$ cat src/rtl/conv_compute_sequencer.sv
// conv_compute_sequencer: issues cin/cout/col loop iterations per row and derives RAM addresses and strobes.
// Rev 1.0
`default_nettype none

module conv_compute_sequencer #(
    parameter int WIDTH_RAM_ADDR_SIZE      = 13,
    parameter int WIDTH_FEATURE_SIZE       = 12,
    parameter int WIDTH_TEMP_RAM_ADDR_SIZE = 7,
    parameter int WIDTH_CHANNEL_NUM_REG    = 10,
    parameter int DELAY_TIMES              = 23,
    parameter int ADDR_DELAY               = 2,
    parameter int WAIT_CYCLES              = 4
) (
    input  logic                                clk,
    input  logic                                rst,
    input  logic                                Start_Cu,
    input  logic                                Abort,
    input  logic                                compute_fifo_ready,
    input  logic                                M_ready,
    input  logic [WIDTH_CHANNEL_NUM_REG-1:0]    CIN_TIMES,
    input  logic [WIDTH_CHANNEL_NUM_REG-1:0]    COUT_TIMES,
    input  logic [WIDTH_FEATURE_SIZE-1:0]       COL_NUM,
    input  logic [WIDTH_FEATURE_SIZE-1:0]       ROW_NUM,
    output logic                                rd_en_fifo,
    output logic [WIDTH_RAM_ADDR_SIZE-1:0]      weight_addrb,
    output logic [WIDTH_TEMP_RAM_ADDR_SIZE-1:0] ram_temp_read_address,
    output logic [WIDTH_TEMP_RAM_ADDR_SIZE-1:0] ram_temp_write_address,
    output logic                                M_Valid,
    output logic                                First_Compute_Complete,
    output logic                                Row_Done,
    output logic                                Compute_Complete,
    output logic                                Busy,
    output logic [WIDTH_FEATURE_SIZE-1:0]       S_Count_Fifo,
    output logic [WIDTH_FEATURE_SIZE-1:0]       M_Count_Fifo
);

    localparam int CH    = WIDTH_CHANNEL_NUM_REG;
    localparam int FEAT  = WIDTH_FEATURE_SIZE;
    localparam int RAMW  = WIDTH_RAM_ADDR_SIZE;
    localparam int TEMPW = WIDTH_TEMP_RAM_ADDR_SIZE;
    localparam int PW    = CH + FEAT + RAMW;
    localparam int DLEN  = DELAY_TIMES + 1;
    localparam logic [4:0] WAIT_LAST = 5'(WAIT_CYCLES - 1);

    typedef enum logic [2:0] {
        S_IDLE        = 3'd0,
        S_WAIT        = 3'd1,
        S_JUDGE_FIFO  = 3'd2,
        S_JUDGE_READY = 3'd3,
        S_COMPUTE     = 3'd4,
        S_JUDGE_ROW   = 3'd5
    } state_t;

    state_t            state_q, state_d;
    logic [CH-1:0]     cin_num_q, cin_num_d, cout_num_q, cout_num_d;
    logic [FEAT-1:0]   col_num_q, col_num_d, row_num_q, row_num_d;
    logic [4:0]        wait_cnt_q, wait_cnt_d;
    logic [CH-1:0]     cin_cnt_q, cin_cnt_d, cout_cnt_q, cout_cnt_d;
    logic [FEAT-1:0]   col_cnt_q, col_cnt_d, row_cnt_q, row_cnt_d;
    logic              rd_en_q, rd_en_d;
    logic [TEMPW-1:0]  wr_addr_q, wr_addr_d;
    logic              done_q, done_d;
    logic [FEAT-1:0]   count_fifo_q, count_fifo_d;
    logic [RAMW-1:0]   waddr_q [ADDR_DELAY+1];
    logic [RAMW-1:0]   waddr_s0_d;
    logic [TEMPW-1:0]  taddr_q [ADDR_DELAY+1];
    logic [TEMPW-1:0]  taddr_s0_d;
    logic [DLEN-1:0]   mv_q;
    logic [DLEN-1:0]   fcc_q;

    logic w_issue, w_cin_last, w_cout_last, w_col_last, w_row_last, w_zero_cfg;

    assign w_issue     = (state_q == S_COMPUTE) && M_ready && !Abort;
    assign w_cin_last  = (cin_cnt_q  == cin_num_q  - CH'(1));
    assign w_cout_last = (cout_cnt_q == cout_num_q - CH'(1));
    assign w_col_last  = (col_cnt_q  == col_num_q  - FEAT'(1));
    assign w_row_last  = (row_cnt_q  == row_num_q  - FEAT'(1));
    assign w_zero_cfg  = (cin_num_q == '0) || (cout_num_q == '0) ||
                         (col_num_q == '0) || (row_num_q == '0);

    always_comb begin
        state_d      = state_q;
        cin_num_d    = cin_num_q;
        cout_num_d   = cout_num_q;
        col_num_d    = col_num_q;
        row_num_d    = row_num_q;
        wait_cnt_d   = wait_cnt_q;
        cin_cnt_d    = cin_cnt_q;
        cout_cnt_d   = cout_cnt_q;
        col_cnt_d    = col_cnt_q;
        row_cnt_d    = row_cnt_q;
        done_d       = 1'b0;
        rd_en_d      = w_issue && (cout_cnt_q == '0);
        count_fifo_d = FEAT'(PW'(col_num_q) * PW'(cin_num_q));
        waddr_s0_d   = waddr_q[0];
        taddr_s0_d   = taddr_q[0];

        if (w_issue) begin
            waddr_s0_d = RAMW'(PW'(cout_cnt_q) * PW'(cin_num_q) + PW'(cin_cnt_q));
            taddr_s0_d = TEMPW'(cin_cnt_q);
        end

        // Clear takes priority so each column restarts its temp writes at 0.
        if (!rd_en_q || ((cin_cnt_q == '0) && (cout_cnt_q == '0)))
            wr_addr_d = '0;
        else
            wr_addr_d = wr_addr_q + TEMPW'(1);

        case (state_q)
            S_IDLE: begin
                if (Start_Cu) begin
                    cin_num_d  = CIN_TIMES;
                    cout_num_d = COUT_TIMES;
                    col_num_d  = COL_NUM;
                    row_num_d  = ROW_NUM;
                    wait_cnt_d = '0;
                    cin_cnt_d  = '0;
                    cout_cnt_d = '0;
                    col_cnt_d  = '0;
                    row_cnt_d  = '0;
                    state_d    = S_WAIT;
                end
            end
            S_WAIT: begin
                if (wait_cnt_q == WAIT_LAST) begin
                    wait_cnt_d = '0;
                    if (w_zero_cfg) begin
                        state_d = S_IDLE;
                        done_d  = 1'b1;
                    end else begin
                        state_d = S_JUDGE_FIFO;
                    end
                end else begin
                    wait_cnt_d = wait_cnt_q + 5'd1;
                end
            end
            S_JUDGE_FIFO: begin
                if (compute_fifo_ready)
                    state_d = S_JUDGE_READY;
            end
            S_JUDGE_READY: begin
                if (M_ready)
                    state_d = S_COMPUTE;
            end
            S_COMPUTE: begin
                if (w_issue) begin
                    if (w_cin_last) begin
                        cin_cnt_d = '0;
                        if (w_cout_last) begin
                            cout_cnt_d = '0;
                            if (w_col_last) begin
                                col_cnt_d = '0;
                                state_d   = S_JUDGE_ROW;
                            end else begin
                                col_cnt_d = col_cnt_q + FEAT'(1);
                            end
                        end else begin
                            cout_cnt_d = cout_cnt_q + CH'(1);
                        end
                    end else begin
                        cin_cnt_d = cin_cnt_q + CH'(1);
                    end
                end
            end
            S_JUDGE_ROW: begin
                if (w_row_last) begin
                    row_cnt_d = '0;
                    done_d    = 1'b1;
                    state_d   = S_IDLE;
                end else begin
                    row_cnt_d = row_cnt_q + FEAT'(1);
                    state_d   = S_JUDGE_FIFO;
                end
            end
            default: state_d = S_IDLE;
        endcase

        if (Abort) begin
            state_d    = S_IDLE;
            wait_cnt_d = '0;
            cin_cnt_d  = '0;
            cout_cnt_d = '0;
            col_cnt_d  = '0;
            row_cnt_d  = '0;
            done_d     = 1'b0;
            wr_addr_d  = '0;
        end
    end

    always_ff @(posedge clk) begin
        if (rst) begin
            state_q      <= S_IDLE;
            cin_num_q    <= '0;
            cout_num_q   <= '0;
            col_num_q    <= '0;
            row_num_q    <= '0;
            wait_cnt_q   <= '0;
            cin_cnt_q    <= '0;
            cout_cnt_q   <= '0;
            col_cnt_q    <= '0;
            row_cnt_q    <= '0;
            rd_en_q      <= 1'b0;
            wr_addr_q    <= '0;
            done_q       <= 1'b0;
            count_fifo_q <= '0;
            mv_q         <= '0;
            fcc_q        <= '0;
            for (int i = 0; i <= ADDR_DELAY; i++) begin
                waddr_q[i] <= '0;
                taddr_q[i] <= '0;
            end
        end else begin
            state_q      <= state_d;
            cin_num_q    <= cin_num_d;
            cout_num_q   <= cout_num_d;
            col_num_q    <= col_num_d;
            row_num_q    <= row_num_d;
            wait_cnt_q   <= wait_cnt_d;
            cin_cnt_q    <= cin_cnt_d;
            cout_cnt_q   <= cout_cnt_d;
            col_cnt_q    <= col_cnt_d;
            row_cnt_q    <= row_cnt_d;
            rd_en_q      <= rd_en_d;
            wr_addr_q    <= wr_addr_d;
            done_q       <= done_d;
            count_fifo_q <= count_fifo_d;
            waddr_q[0]   <= waddr_s0_d;
            taddr_q[0]   <= taddr_s0_d;
            for (int i = 1; i <= ADDR_DELAY; i++) begin
                waddr_q[i] <= waddr_q[i-1];
                taddr_q[i] <= taddr_q[i-1];
            end
            // Strobe delay lines run freely so results drain through stalls and after the row.
            mv_q[0]  <= w_issue && w_cin_last;
            fcc_q[0] <= w_issue && (cin_cnt_q == '0);
            for (int i = 1; i < DLEN; i++) begin
                mv_q[i]  <= mv_q[i-1];
                fcc_q[i] <= fcc_q[i-1];
            end
        end
    end

    assign rd_en_fifo             = rd_en_q;
    assign weight_addrb           = waddr_q[ADDR_DELAY];
    assign ram_temp_read_address  = taddr_q[ADDR_DELAY];
    assign ram_temp_write_address = wr_addr_q;
    assign M_Valid                = mv_q[DELAY_TIMES];
    assign First_Compute_Complete = fcc_q[DELAY_TIMES-1];
    assign Row_Done               = (state_q == S_JUDGE_ROW);
    assign Compute_Complete       = done_q;
    assign Busy                   = (state_q != S_IDLE);
    assign S_Count_Fifo           = count_fifo_q;
    assign M_Count_Fifo           = count_fifo_q;

endmodule

`default_nettype wire

$ cat config.mk
export PLATFORM = ihp-sg13g2
export DESIGN_NAME = conv_compute_sequencer
export DESIGN_NICKNAME = d
export VERILOG_FILES = /design/src/rtl/conv_compute_sequencer.sv
export SDC_FILE = /design/constraint.sdc
export NUM_CORES = 1
export LEC_CHECK = 0
export BUFFER_PORTS_ARGS = -buffer_cell sg13g2_buf_1
export CELL_PAD_IN_SITES_DETAIL_PLACEMENT = 1
export CELL_PAD_IN_SITES_GLOBAL_PLACEMENT = 1
export CORE_MARGIN = 24
export CORE_UTILIZATION = 53
export DETAILED_ROUTE_END_ITERATION = 10
export PLACE_DENSITY = 0.9
export SKIP_LAST_GASP = 1
export SYNTH_ARGS = -nofsm -noshare
export SYNTH_HDL_FRONTEND = slang
export SYNTH_SLANG_ARGS = --single-unit
$ cat constraint.sdc
create_clock -name clk -period 5 [get_ports clk]
set_clock_uncertainty 0.15 [all_clocks]
set_input_delay 1 -clock clk [delete_from_list [all_inputs] [get_ports clk]]
set_output_delay 1 -clock clk [all_outputs]
set_load 0.05 [all_outputs]
==> results of run 1 <==
-- cell usage in the layout (no fill, tap or decap), types with 2 or more instances in the layout --
cell type / netlist / layout
nor2_1: 162 / 162
nand3b_1: 13 / 13
nand2_2: 6 / 6
buf_8: 21 / 5
a22oi_1: 36 / 36
tiehi: 1 / 224
a221oi_1: 25 / 25
and3_1: 7 / 7
or3_1: 8 / 8
buf_16: 3 / 28
or2_1: 39 / 39
nand2_1: 375 / 375
inv_1: 49 / 49
a21o_1: 26 / 26
xnor2_1: 217 / 217
a21oi_1: 152 / 152
and4_1: 2 / 2
nor3_1: 45 / 45
nor2_2: 2 / 2
nor2b_1: 128 / 128
nand2b_1: 48 / 48
xor2_1: 87 / 87
mux2_1: 15 / 15
nand4_1: 25 / 25
nand3_1: 33 / 33
a21oi_2: 2 / 2
buf_1: 174 / 253
and2_1: 51 / 51
dfrbpq_1: 224 / 224
o21ai_1: 144 / 144
nor4_1: 24 / 24
-- path summary, 6_finish.rpt --
kind	from	endpoint	slack, ns	cells past startpoint
worst min-delay path	mv_q[8]	mv_q[9]	0.10	1
worst max register to register	cin_num_q[1]	M_Count_Fifo[11]	1.51	20
worst max-delay path	cin_num_q[1]	M_Count_Fifo[11]	1.51	20
worst min register to register	mv_q[8]	mv_q[9]	0.10	1
-- state kept, by name (all words and copies together), names as in the netlist, 7 cells and up --
name / flops
col_num_q: 12
cin_cnt_q: 10
ram_temp_write_address: 7
col_cnt_q: 12
taddr_q: 21
cin_num_q: 10
row_num_q: 12
mv_q: 24
cout_cnt_q: 10
cout_num_q: 10
M_Count_Fifo: 12
fcc_q: 23
waddr_q: 39
row_cnt_q: 12
-- metal layers --
metal	global-route usage, %	wire length, um
Metal3	14.3	25600
Metal5	0	21
Metal4	0.302	2540
Metal2	28.4	38000
-- cell families (layout without fill, tap and decap cells) --
family,Yosys count,in the layout,share of synthesized area [%]
XOR/XNOR,304,304,14.5
multiplexers,15,15,0.897
flip-flops,224,224,36.2
AND/OR/NAND/NOR,972,972,26.7
AO/OA/AOI/OAI,386,386,12.6
other,1,224,0.0239
buffers and inverters,307,336,9.16
-- cell type report --
class	instances	area (um2)	share of cell area [%]
clock buffers	33	1390	4.25
flip-flops and latches	224	11000	33.6
multi-input cells	1677	16600	50.7
repair buffers	253	1840	5.62
tie cells	224	1630	4.97
inverters	50	274	0.838
-- power breakdown --
group | internal, mW | switching (mW) | total, mW
Combinational | 0.118 | 0.246 | 0.364
Sequential | 2.46 | 0.0233 | 2.49
Clock | 0.882 | 0.533 | 1.42
-- metrics by stage --
stage	utilization, %	hold WS [ns]	cells	area (um2)	setup WS (ns)
2_1_floorplan	-	0.0964	2432	32000	2.39
5_1_grt	58.3	0.103	2461	32700	1.18
6_report	58.3	0.100	2461	32700	1.51
3_5_place_dp	55.9	0.0992	2428	31300	1.56
4_1_cts	58.3	0.101	2461	32700	1.55
3_3_place_gp	55.9	0.0975	2428	31300	1.74
==> impl_metrics.tcl, run 1 <==
set metrics [dict create \
    cp.required_ns 5.05 \
    overflow 0 \
    die_w_um 287 \
    cap_violations 0 \
    ys_types 39 \
    post-dp-hpwl_mm 51.9 \
    routabilityCongestion 0.516 \
    drive_gt1_share_pct 1.95 \
    finalHoldViolCount 0 \
    period_minus_slack_ns 3.49 \
    critPathCaptureType "flip-flop" \
    crit_chain "buf_1 -> buf_1 -> buf_1 -> buf_1 -> nand2_1 -> xor2_1 -> xnor2_1 -> xnor2_1 -> xnor2_1 -> a21oi_1 -> o21ai_1 -> o21ai_1 -> xnor2_1 -> nor2_1 -> a21o_1 -> a21o_1 -> nand2b_1 -> a221oi_1 -> xnor2_1 -> nor2_1" \
    clkSlewWorstSetupHoldPaths_ns 0.03 \
    synth.area.top_cells "dfrbpq_1, xnor2_1, nand2_1, a21oi_1, o21ai_1" \
    area_growth_syn_to_layout_pct 7.70 \
    hp-class "reg -> reg" \
    finalPower_mw 4.27 \
    antenna_found_initial 0 \
    leakagePower_nw 1320 \
    worst_slew_pin_slew_ns 0.536 \
    synthTopCellsByCount "nand2_1, dfrbpq_1, xnor2_1" \
    cts_hold_buf 0 \
    firstDrtPassIters 5 \
    track_usage_pct 10.4 \
    ys_warn_count 3 \
    syn_area_um2 30300 \
    cpMostUsedCell "xnor2_1" \
    cts_max_path_buffers 3 \
    cts_htree_levels 2 \
    slowest_delay_ns 0.23 \
    io_buffers 106 \
    cts_setup_buffers 0 \
    cts-root-buf "buf_8" \
    wl_mm 66.2 \
    tap_cells 0 \
    fin_crit_sh_pct 69.9 \
    synth_top_area_cell "dfrbpq_1" \
    yosysMostFrequentCell "nand2_1" \
    rows 62 \
    synth_seq_cells 224 \
    ir_worst_vdd_v 0.00420 \
    syn_area_per_cell_um2 13.7 \
    critPathTopFamily "XOR/XNOR gates" \
    rsz0062_at_grt "no" \
    setup_tns_ns 0 \
    status "complete, no violations" \
    core_area_um2 56000 \
    synth_ff_type "dfrbpq_1" \
    n_fill_cell 4023 \
    path_max_fanout 8 \
    cts.sinks 224 \
    boundaryPins 107 \
    die-height_um 287 \
    cts_made_buffers 33 \
    yosysTopAreaCellShare_pct 36.2 \
    fmax_mhz 286 \
    cp-start-kind "flip-flop" \
    drc 0 \
    critPathSlowestCell "dfrbpq_1" \
    relSlewSlack_pct 78.6 \
    nets 2513 \
    powerDensity_nw_per_um2 131 \
    yosysSeqAreaShare_pct 36.2 \
    n_antenna_cell 0 \
    insertion_delay_ns 0.32 \
    grt_max_degree 9 \
    drtIter0Drc 812 \
    drv_fanout 0 \
    crit_type "reg -> reg" \
    netlist_instances 2209 \
    setup_violations 0 \
    cp_num_buf_inv 4 \
    maxSlewViolCount 0 \
    ant_nets 0 \
    via_count 14900 \
    post_cts_resized 0 \
    start_util_pct 54.2 \
    cts_tree "done" \
    wl_per_cell_um 26.9 \
    grt_pass1_vias 14900 \
    via_per_inst 6.05 \
    grt_pass1_wl_mm 103 \
    dieArea_um2 82500 \
    critPathArrivalTime_ns 3.54 \
]
(Power assumes the default switching activity.)
==> run 2, diff against run 1 <==
--- a/config.mk
+++ b/config.mk
@@ -9,9 +9,9 @@
 export CELL_PAD_IN_SITES_DETAIL_PLACEMENT = 1
 export CELL_PAD_IN_SITES_GLOBAL_PLACEMENT = 1
 export CORE_MARGIN = 24
-export CORE_UTILIZATION = 53
+export CORE_UTILIZATION = 49
 export DETAILED_ROUTE_END_ITERATION = 10
-export PLACE_DENSITY = 0.9
+export PLACE_DENSITY = 0.84
 export SKIP_LAST_GASP = 1
 export SYNTH_ARGS = -nofsm -noshare
 export SYNTH_HDL_FRONTEND = slang
==> constraint.sdc (replaced) <==
create_clock -name clk -period 3.6 [get_ports clk]
set_clock_uncertainty 0.15 [all_clocks]
set_input_delay 0.72 -clock clk [delete_from_list [all_inputs] [get_ports clk]]
set_output_delay 0.72 -clock clk [all_outputs]
set_load 0.05 [all_outputs]
==> run 2 against run 1 <==
  * Utilization down 4.8 points
  * Via count decreased by 3.0%
  * Maximum frequency is 7.5% higher
  * Largest cell class unchanged
  * Routed wire length shrank 4.7%
  * Sequential power grew 39%
  * Setup slack lost 1.2 ns
  * Critical path depth fell by 2
  * Register-to-register slack got worse by 1.2 ns
  * Clock power increased by 37%
  * Sequential share of layout area about the same
  * Sequential cell count did not move
  * First-iteration DRC count shrank 18%
==> impl_metrics.tcl, run 2 (synthesis results as in run 1) <==
set metrics [dict create \
    cap_violations 0 \
    powerDensity_nw_per_um2 180 \
    via_per_inst 5.87 \
    period_minus_slack_ns 3.25 \
    critPathArrivalTime_ns 3.28 \
    routabilityCongestion 0.505 \
    setup_tns_ns 0 \
    largest_reg_flops 39 \
    worstReg2RegEnd "waddr_q[0][12]" \
    rows 65 \
    cts.sinks 224 \
    r2r_cells 18 \
    via_count 14400 \
    tap_cells 0 \
    critPathSlowestCell "dfrbpq_1" \
    hold_depth 1 \
    hp-class "reg -> reg" \
    path_max_fanout 8 \
    track_usage_pct 9.19 \
    route.metal4.wl_mm 2.18 \
    cts_hold_buf 0 \
    fin_crit_sh_pct 90.3 \
    ant_nets 0 \
    status "complete, no violations" \
    die-height_um 297 \
    dp_cells 2430 \
    dieArea_um2 88100 \
    wl_mm 63.1 \
    final_common_cell "nand2_1" \
    cp.required_ns 3.63 \
    worstReg2RegStart "cin_num_q[3]" \
    drive_gt1_share_pct 2.31 \
    r2r_slack_ns 0.35 \
    grt_max_degree 9 \
    rsz0062_at_grt "no" \
    crit_type "reg -> reg" \
    dp_slack_ns 0.403 \
    grt_pass1_wl_mm 99.2 \
    finalHoldViolCount 0 \
    clkSlewWorstSetupHoldPaths_ns 0.03 \
    cts_max_path_buffers 3 \
    worstHoldStart "mv_q[11]" \
    insertion_delay_ns 0.32 \
    routed-wl-metal3_mm 24.7 \
    drv_fanout 0 \
    most-common-layout-cells "nand2_1, buf_1, dfrbpq_1, tiehi, xnor2_1" \
    leakagePower_nw 1630 \
    hold_path_end "mv_q[12]" \
    top_register "waddr_q" \
    cp-start-kind "flip-flop" \
    io_buffers 106 \
    boundaryPins 107 \
    final_util_pct 53.6 \
    wl_metal2_mm 36.3 \
    n_antenna_cell 0 \
    cts_htree_levels 2 \
    post_cts_resized 0 \
    layoutNonFillerInstCount 2463 \
    antenna_found_initial 0 \
    relSlewSlack_pct 77.0 \
    drtIter0Drc 665 \
    cts_made_buffers 33 \
    overflow 0 \
    cts_setup_buffers 0 \
    setup_violations 0 \
    ir_worst_vdd_v 0.00370 \
    cpMostUsedCell "xnor2_1" \
    cts_tree "done" \
    post-dp-hpwl_mm 50.5 \
    maxSlewViolCount 0 \
    top_regs "waddr_q (39), mv_q (24), fcc_q (23)" \
    start_util_pct 49.7 \
    grt_pass1_vias 14800 \
    wl_per_cell_um 25.6 \
    drc 0 \
    area_growth_syn_to_layout_pct 7.80 \
    worst_slew_pin_slew_ns 0.576 \
    n_fill_cell 4454 \
    nets 2515 \
    crit_chain "buf_2 -> buf_1 -> buf_1 -> a22oi_1 -> o21ai_1 -> xor2_1 -> xnor2_1 -> xnor2_1 -> xnor2_1 -> nor2_1 -> nor2_1 -> xnor2_1 -> xor2_1 -> a21oi_1 -> a21oi_2 -> a21oi_1 -> a221oi_1 -> a21oi_1" \
    core_area_um2 61100 \
    slowest_delay_ns 0.26 \
    cts-root-buf "buf_8" \
    firstDrtPassIters 6 \
    critPathCaptureType "flip-flop" \
    die_w_um 297 \
    fmax_mhz 307 \
    layout_setup_ws_ns 0.348 \
]
-- run 2: cell types whose count changed in the layout (fill, tap and decap cells not counted) --
cell	before	now
buf_1	253	246
buf_2	0	9
-- run 2: cell type report --
type                    instances  area [um2]  area share, %
repair buffers                255        1870           5.71
flip-flops and latches        224       11000           33.5
multi-input cells            1677       16600           50.7
clock buffers                  33        1390           4.24
tie cells                     224        1630           4.97
inverters                      50         274          0.837
-- run 2: power by group --
group          switching (mW)  total (mW)  internal, mW
registers              0.0365        3.46          3.42
logic                   0.325       0.490         0.165
clock network           0.722        1.95          1.23
total                    1.08        5.90          4.81
-- run 2: worst max path at each step --
stage | startpoint | endpoint | slack (ns) | depth (start not counted)
after floorplan | cin_num_q[2] | M_Count_Fifo[11] | 0.99 | 22
after global placement | cin_num_q[1] | M_Count_Fifo[11] | 0.58 | 19
after detailed placement | cin_num_q[5] | waddr_q[0][12] | 0.40 | 18
after CTS | cin_num_q[5] | waddr_q[0][12] | 0.38 | 18
after global routing | cin_num_q[2] | waddr_q[0][12] | 0.08 | 17
final | cin_num_q[3] | waddr_q[0][12] | 0.35 | 18
-- run 2: worst max-delay path, delay by kind of cell, from the launching register on --
family,cells,cell delay [ns]
buffers and inverters,3,0.51
XOR/XNOR,6,0.95
AO/OA/AOI/OAI,7,0.95
AND/OR/NAND/NOR,2,0.32
flip-flops,1,0.26
-- run 2: stage by stage --
step | hold slack, ns | instance area, um2 | power [mW]
after global routing | 0.107 | 32700 | 6.09
after CTS | 0.0990 | 32700 | 5.92
final | 0.0950 | 32700 | 5.90
after floorplan | 0.0964 | 32000 | 3.87
after global placement | 0.0983 | 31300 | 3.95
after detailed placement | 0.100 | 31300 | 3.97
-- run 2: routing by layer --
| metal | share of wire [%] | global-route usage (%) |
|---|---|---|
| Metal2 | 57 | 24.8 |
| Metal3 | 39 | 13.0 |
| Metal4 | 3.5 | 0.260 |
| Metal5 | 0 | 0 |
==> run 3, diff against run 2 <==
--- a/config.mk
+++ b/config.mk
@@ -11,7 +11,7 @@
 export CORE_MARGIN = 24
 export CORE_UTILIZATION = 49
 export DETAILED_ROUTE_END_ITERATION = 10
-export PLACE_DENSITY = 0.84
+export PLACE_DENSITY_LB_ADDON = 0.1
 export SKIP_LAST_GASP = 1
 export SYNTH_ARGS = -nofsm -noshare
 export SYNTH_HDL_FRONTEND = slang
==> run 3 against run 2 <==
  * Routed wire length is 3.1% lower
  * Die area stayed put
  * Count of clock-buffer cells in the layout stayed put
  * Setup slack worse by 0.0011 ns
  * Maximum frequency hardly changed
  * Total power is 0.37% lower
  * Global-route usage is 0.19 points lower
  * Worst hold slack better by 0.0029 ns
  * Sequential cell count stayed put
  * Clock power hardly changed
  * Utilization is 0.071 points higher
==> impl_metrics.tcl, run 3 (synthesis results as in run 1) <==
set metrics [dict create \
    finalHoldViolCount 0 \
    area_growth_syn_to_layout_pct 7.95 \
    rsz0062_at_grt "no" \
    relSlewSlack_pct 78.6 \
    status "complete, no violations" \
    top_regs "waddr_q (39), mv_q (24), fcc_q (23)" \
    crit_type "reg -> reg" \
    nets 2522 \
    track_usage_pct 9.00 \
    cts_setup_buffers 0 \
    cp-start-kind "flip-flop" \
    wl_mm 61.1 \
    n_antenna_cell 0 \
    io_buffers 106 \
    path_max_fanout 8 \
    cts_hold_buf 0 \
    dieArea_um2 88100 \
    cts-root-buf "buf_8" \
    cts_max_path_buffers 3 \
    post_cts_resized 0 \
    fmax_mhz 307 \
    startpoint "cout_cnt_q[1]" \
    cap_violations 0 \
    boundaryPins 107 \
    via_count 14200 \
    clkSlewWorstSetupHoldPaths_ns 0.03 \
    cp.required_ns 3.61 \
    via_per_inst 5.75 \
    die_w_um 297 \
    routabilityCongestion 0.493 \
    cts_htree_levels 2 \
    worstReg2RegEnd "waddr_q[0][11]" \
    layout_setup_ws_ns 0.347 \
    leakagePower_nw 1650 \
    cts_tree "done" \
    cts.sinks 224 \
    overflow 0 \
    setup_violations 0 \
    die-height_um 297 \
    hp-class "reg -> reg" \
    ant_nets 0 \
    rows 65 \
    setup_tns_ns 0 \
    dp_slack_ns 0.378 \
    drive_gt1_share_pct 2.15 \
    drv_fanout 0 \
    largest_reg_flops 39 \
    post-dp-hpwl_mm 49.6 \
    worst_slew_pin_slew_ns 0.536 \
    grt_max_degree 9 \
    final_common_cell "nand2_1" \
    finalPower_mw 5.88 \
    critPathArrivalTime_ns 3.27 \
    firstDrtPassIters 5 \
    period_minus_slack_ns 3.25 \
    ir_worst_vdd_v 0.00350 \
    drc 0 \
    tap_cells 0 \
    top_register "waddr_q" \
    grt_pass1_vias 14800 \
    antenna_found_initial 0 \
    hold_depth 1 \
    powerDensity_nw_per_um2 179 \
    insertion_delay_ns 0.32 \
    core_area_um2 61100 \
    worstReg2RegStart "cout_cnt_q[1]" \
    cts_made_buffers 33 \
    wl_per_cell_um 24.8 \
    fin_crit_sh_pct 90.4 \
    endpoint "waddr_q[0][11]" \
    grt_pass1_wl_mm 97.7 \
    start_util_pct 49.7 \
    maxSlewViolCount 0 \
    drtIter0Drc 659 \
    r2r_cells 18 \
    critPathCaptureType "flip-flop" \
    r2r_slack_ns 0.35 \
    most-common-layout-cells "nand2_1, buf_1, dfrbpq_1, tiehi, xnor2_1" \
]
-- run 3: changes by cell type in the layout (fill, tap and decap cells not counted), sizes merged --
cell  delta
buf      +7
-- run 3: cell type report --
cell class,count,area (um2)
fillers,4393,28300
multi-input cells,1677,16600
flip-flops and latches,224,11000
repair buffers,262,1910
tie cells,224,1630
clock buffers,33,1390
inverters,50,274
-- run 3: layer usage --
metal | GRT usage, % | up-vias | wire (um) | share of wire (%)
Metal2 | 24.3 | 6372 | 35700 | 58
Metal1 | - | 7606 | - | -
Metal4 | 0.193 | 0 | 1650 | 2.7
Metal5 | 0 | - | 0 | 0
Metal3 | 12.7 | 229 | 23800 | 39
-- run 3: how the worst min path moves through the flow --
stage	start	endpoint	slack (ns)
finish	fcc_q[10]	fcc_q[11]	0.1
detailed placement	fcc_q[13]	fcc_q[14]	0.10
CTS	fcc_q[10]	fcc_q[11]	0.09
global route	fcc_q[4]	fcc_q[5]	0.10
floorplan	fcc_q[9]	fcc_q[10]	0.1
global placement	waddr_q[0][23]	waddr_q[0][36]	0.1
-- run 3: critical path, stage by stage, from the launching register on --
cell and delay (ns):
dfrbpq_1 0.27, buf_1 0.19, buf_1 0.19, nand2_1 0.12, nor2_2 0.11, nor2_1 0.13, nor2_1 0.18, xnor2_1 0.17
xor2_1 0.27, xnor2_1 0.18, xnor2_1 0.13, or2_1 0.16, a21oi_2 0.09, nor2_2 0.07, o21ai_1 0.19, a21oi_2 0.17
a21o_2 0.17, xnor2_1 0.10, o21ai_1 0.09
-- run 3: power breakdown --
part | switching [mW] | internal, mW | total, mW
combinational | 0.320 | 0.166 | 0.486
clock | 0.707 | 1.22 | 1.93
sequential | 0.0337 | 3.42 | 3.46
total | 1.06 | 4.81 | 5.88
-- run 3: per-stage QoR --
| stage | hold WS [ns] | instances | util (%) | area (um2) |
|---|---|---|---|---|
| after floorplan | 0.0964 | 2432 | - | 32000 |
| after global placement | 0.0978 | 2437 | 51.4 | 31400 |
| after detailed placement | 0.101 | 2437 | 51.4 | 31400 |
| after CTS | 0.0937 | 2470 | 53.6 | 32800 |
| after global routing | 0.101 | 2470 | 53.6 | 32800 |
| final | 0.0979 | 2470 | 53.6 | 32800 |
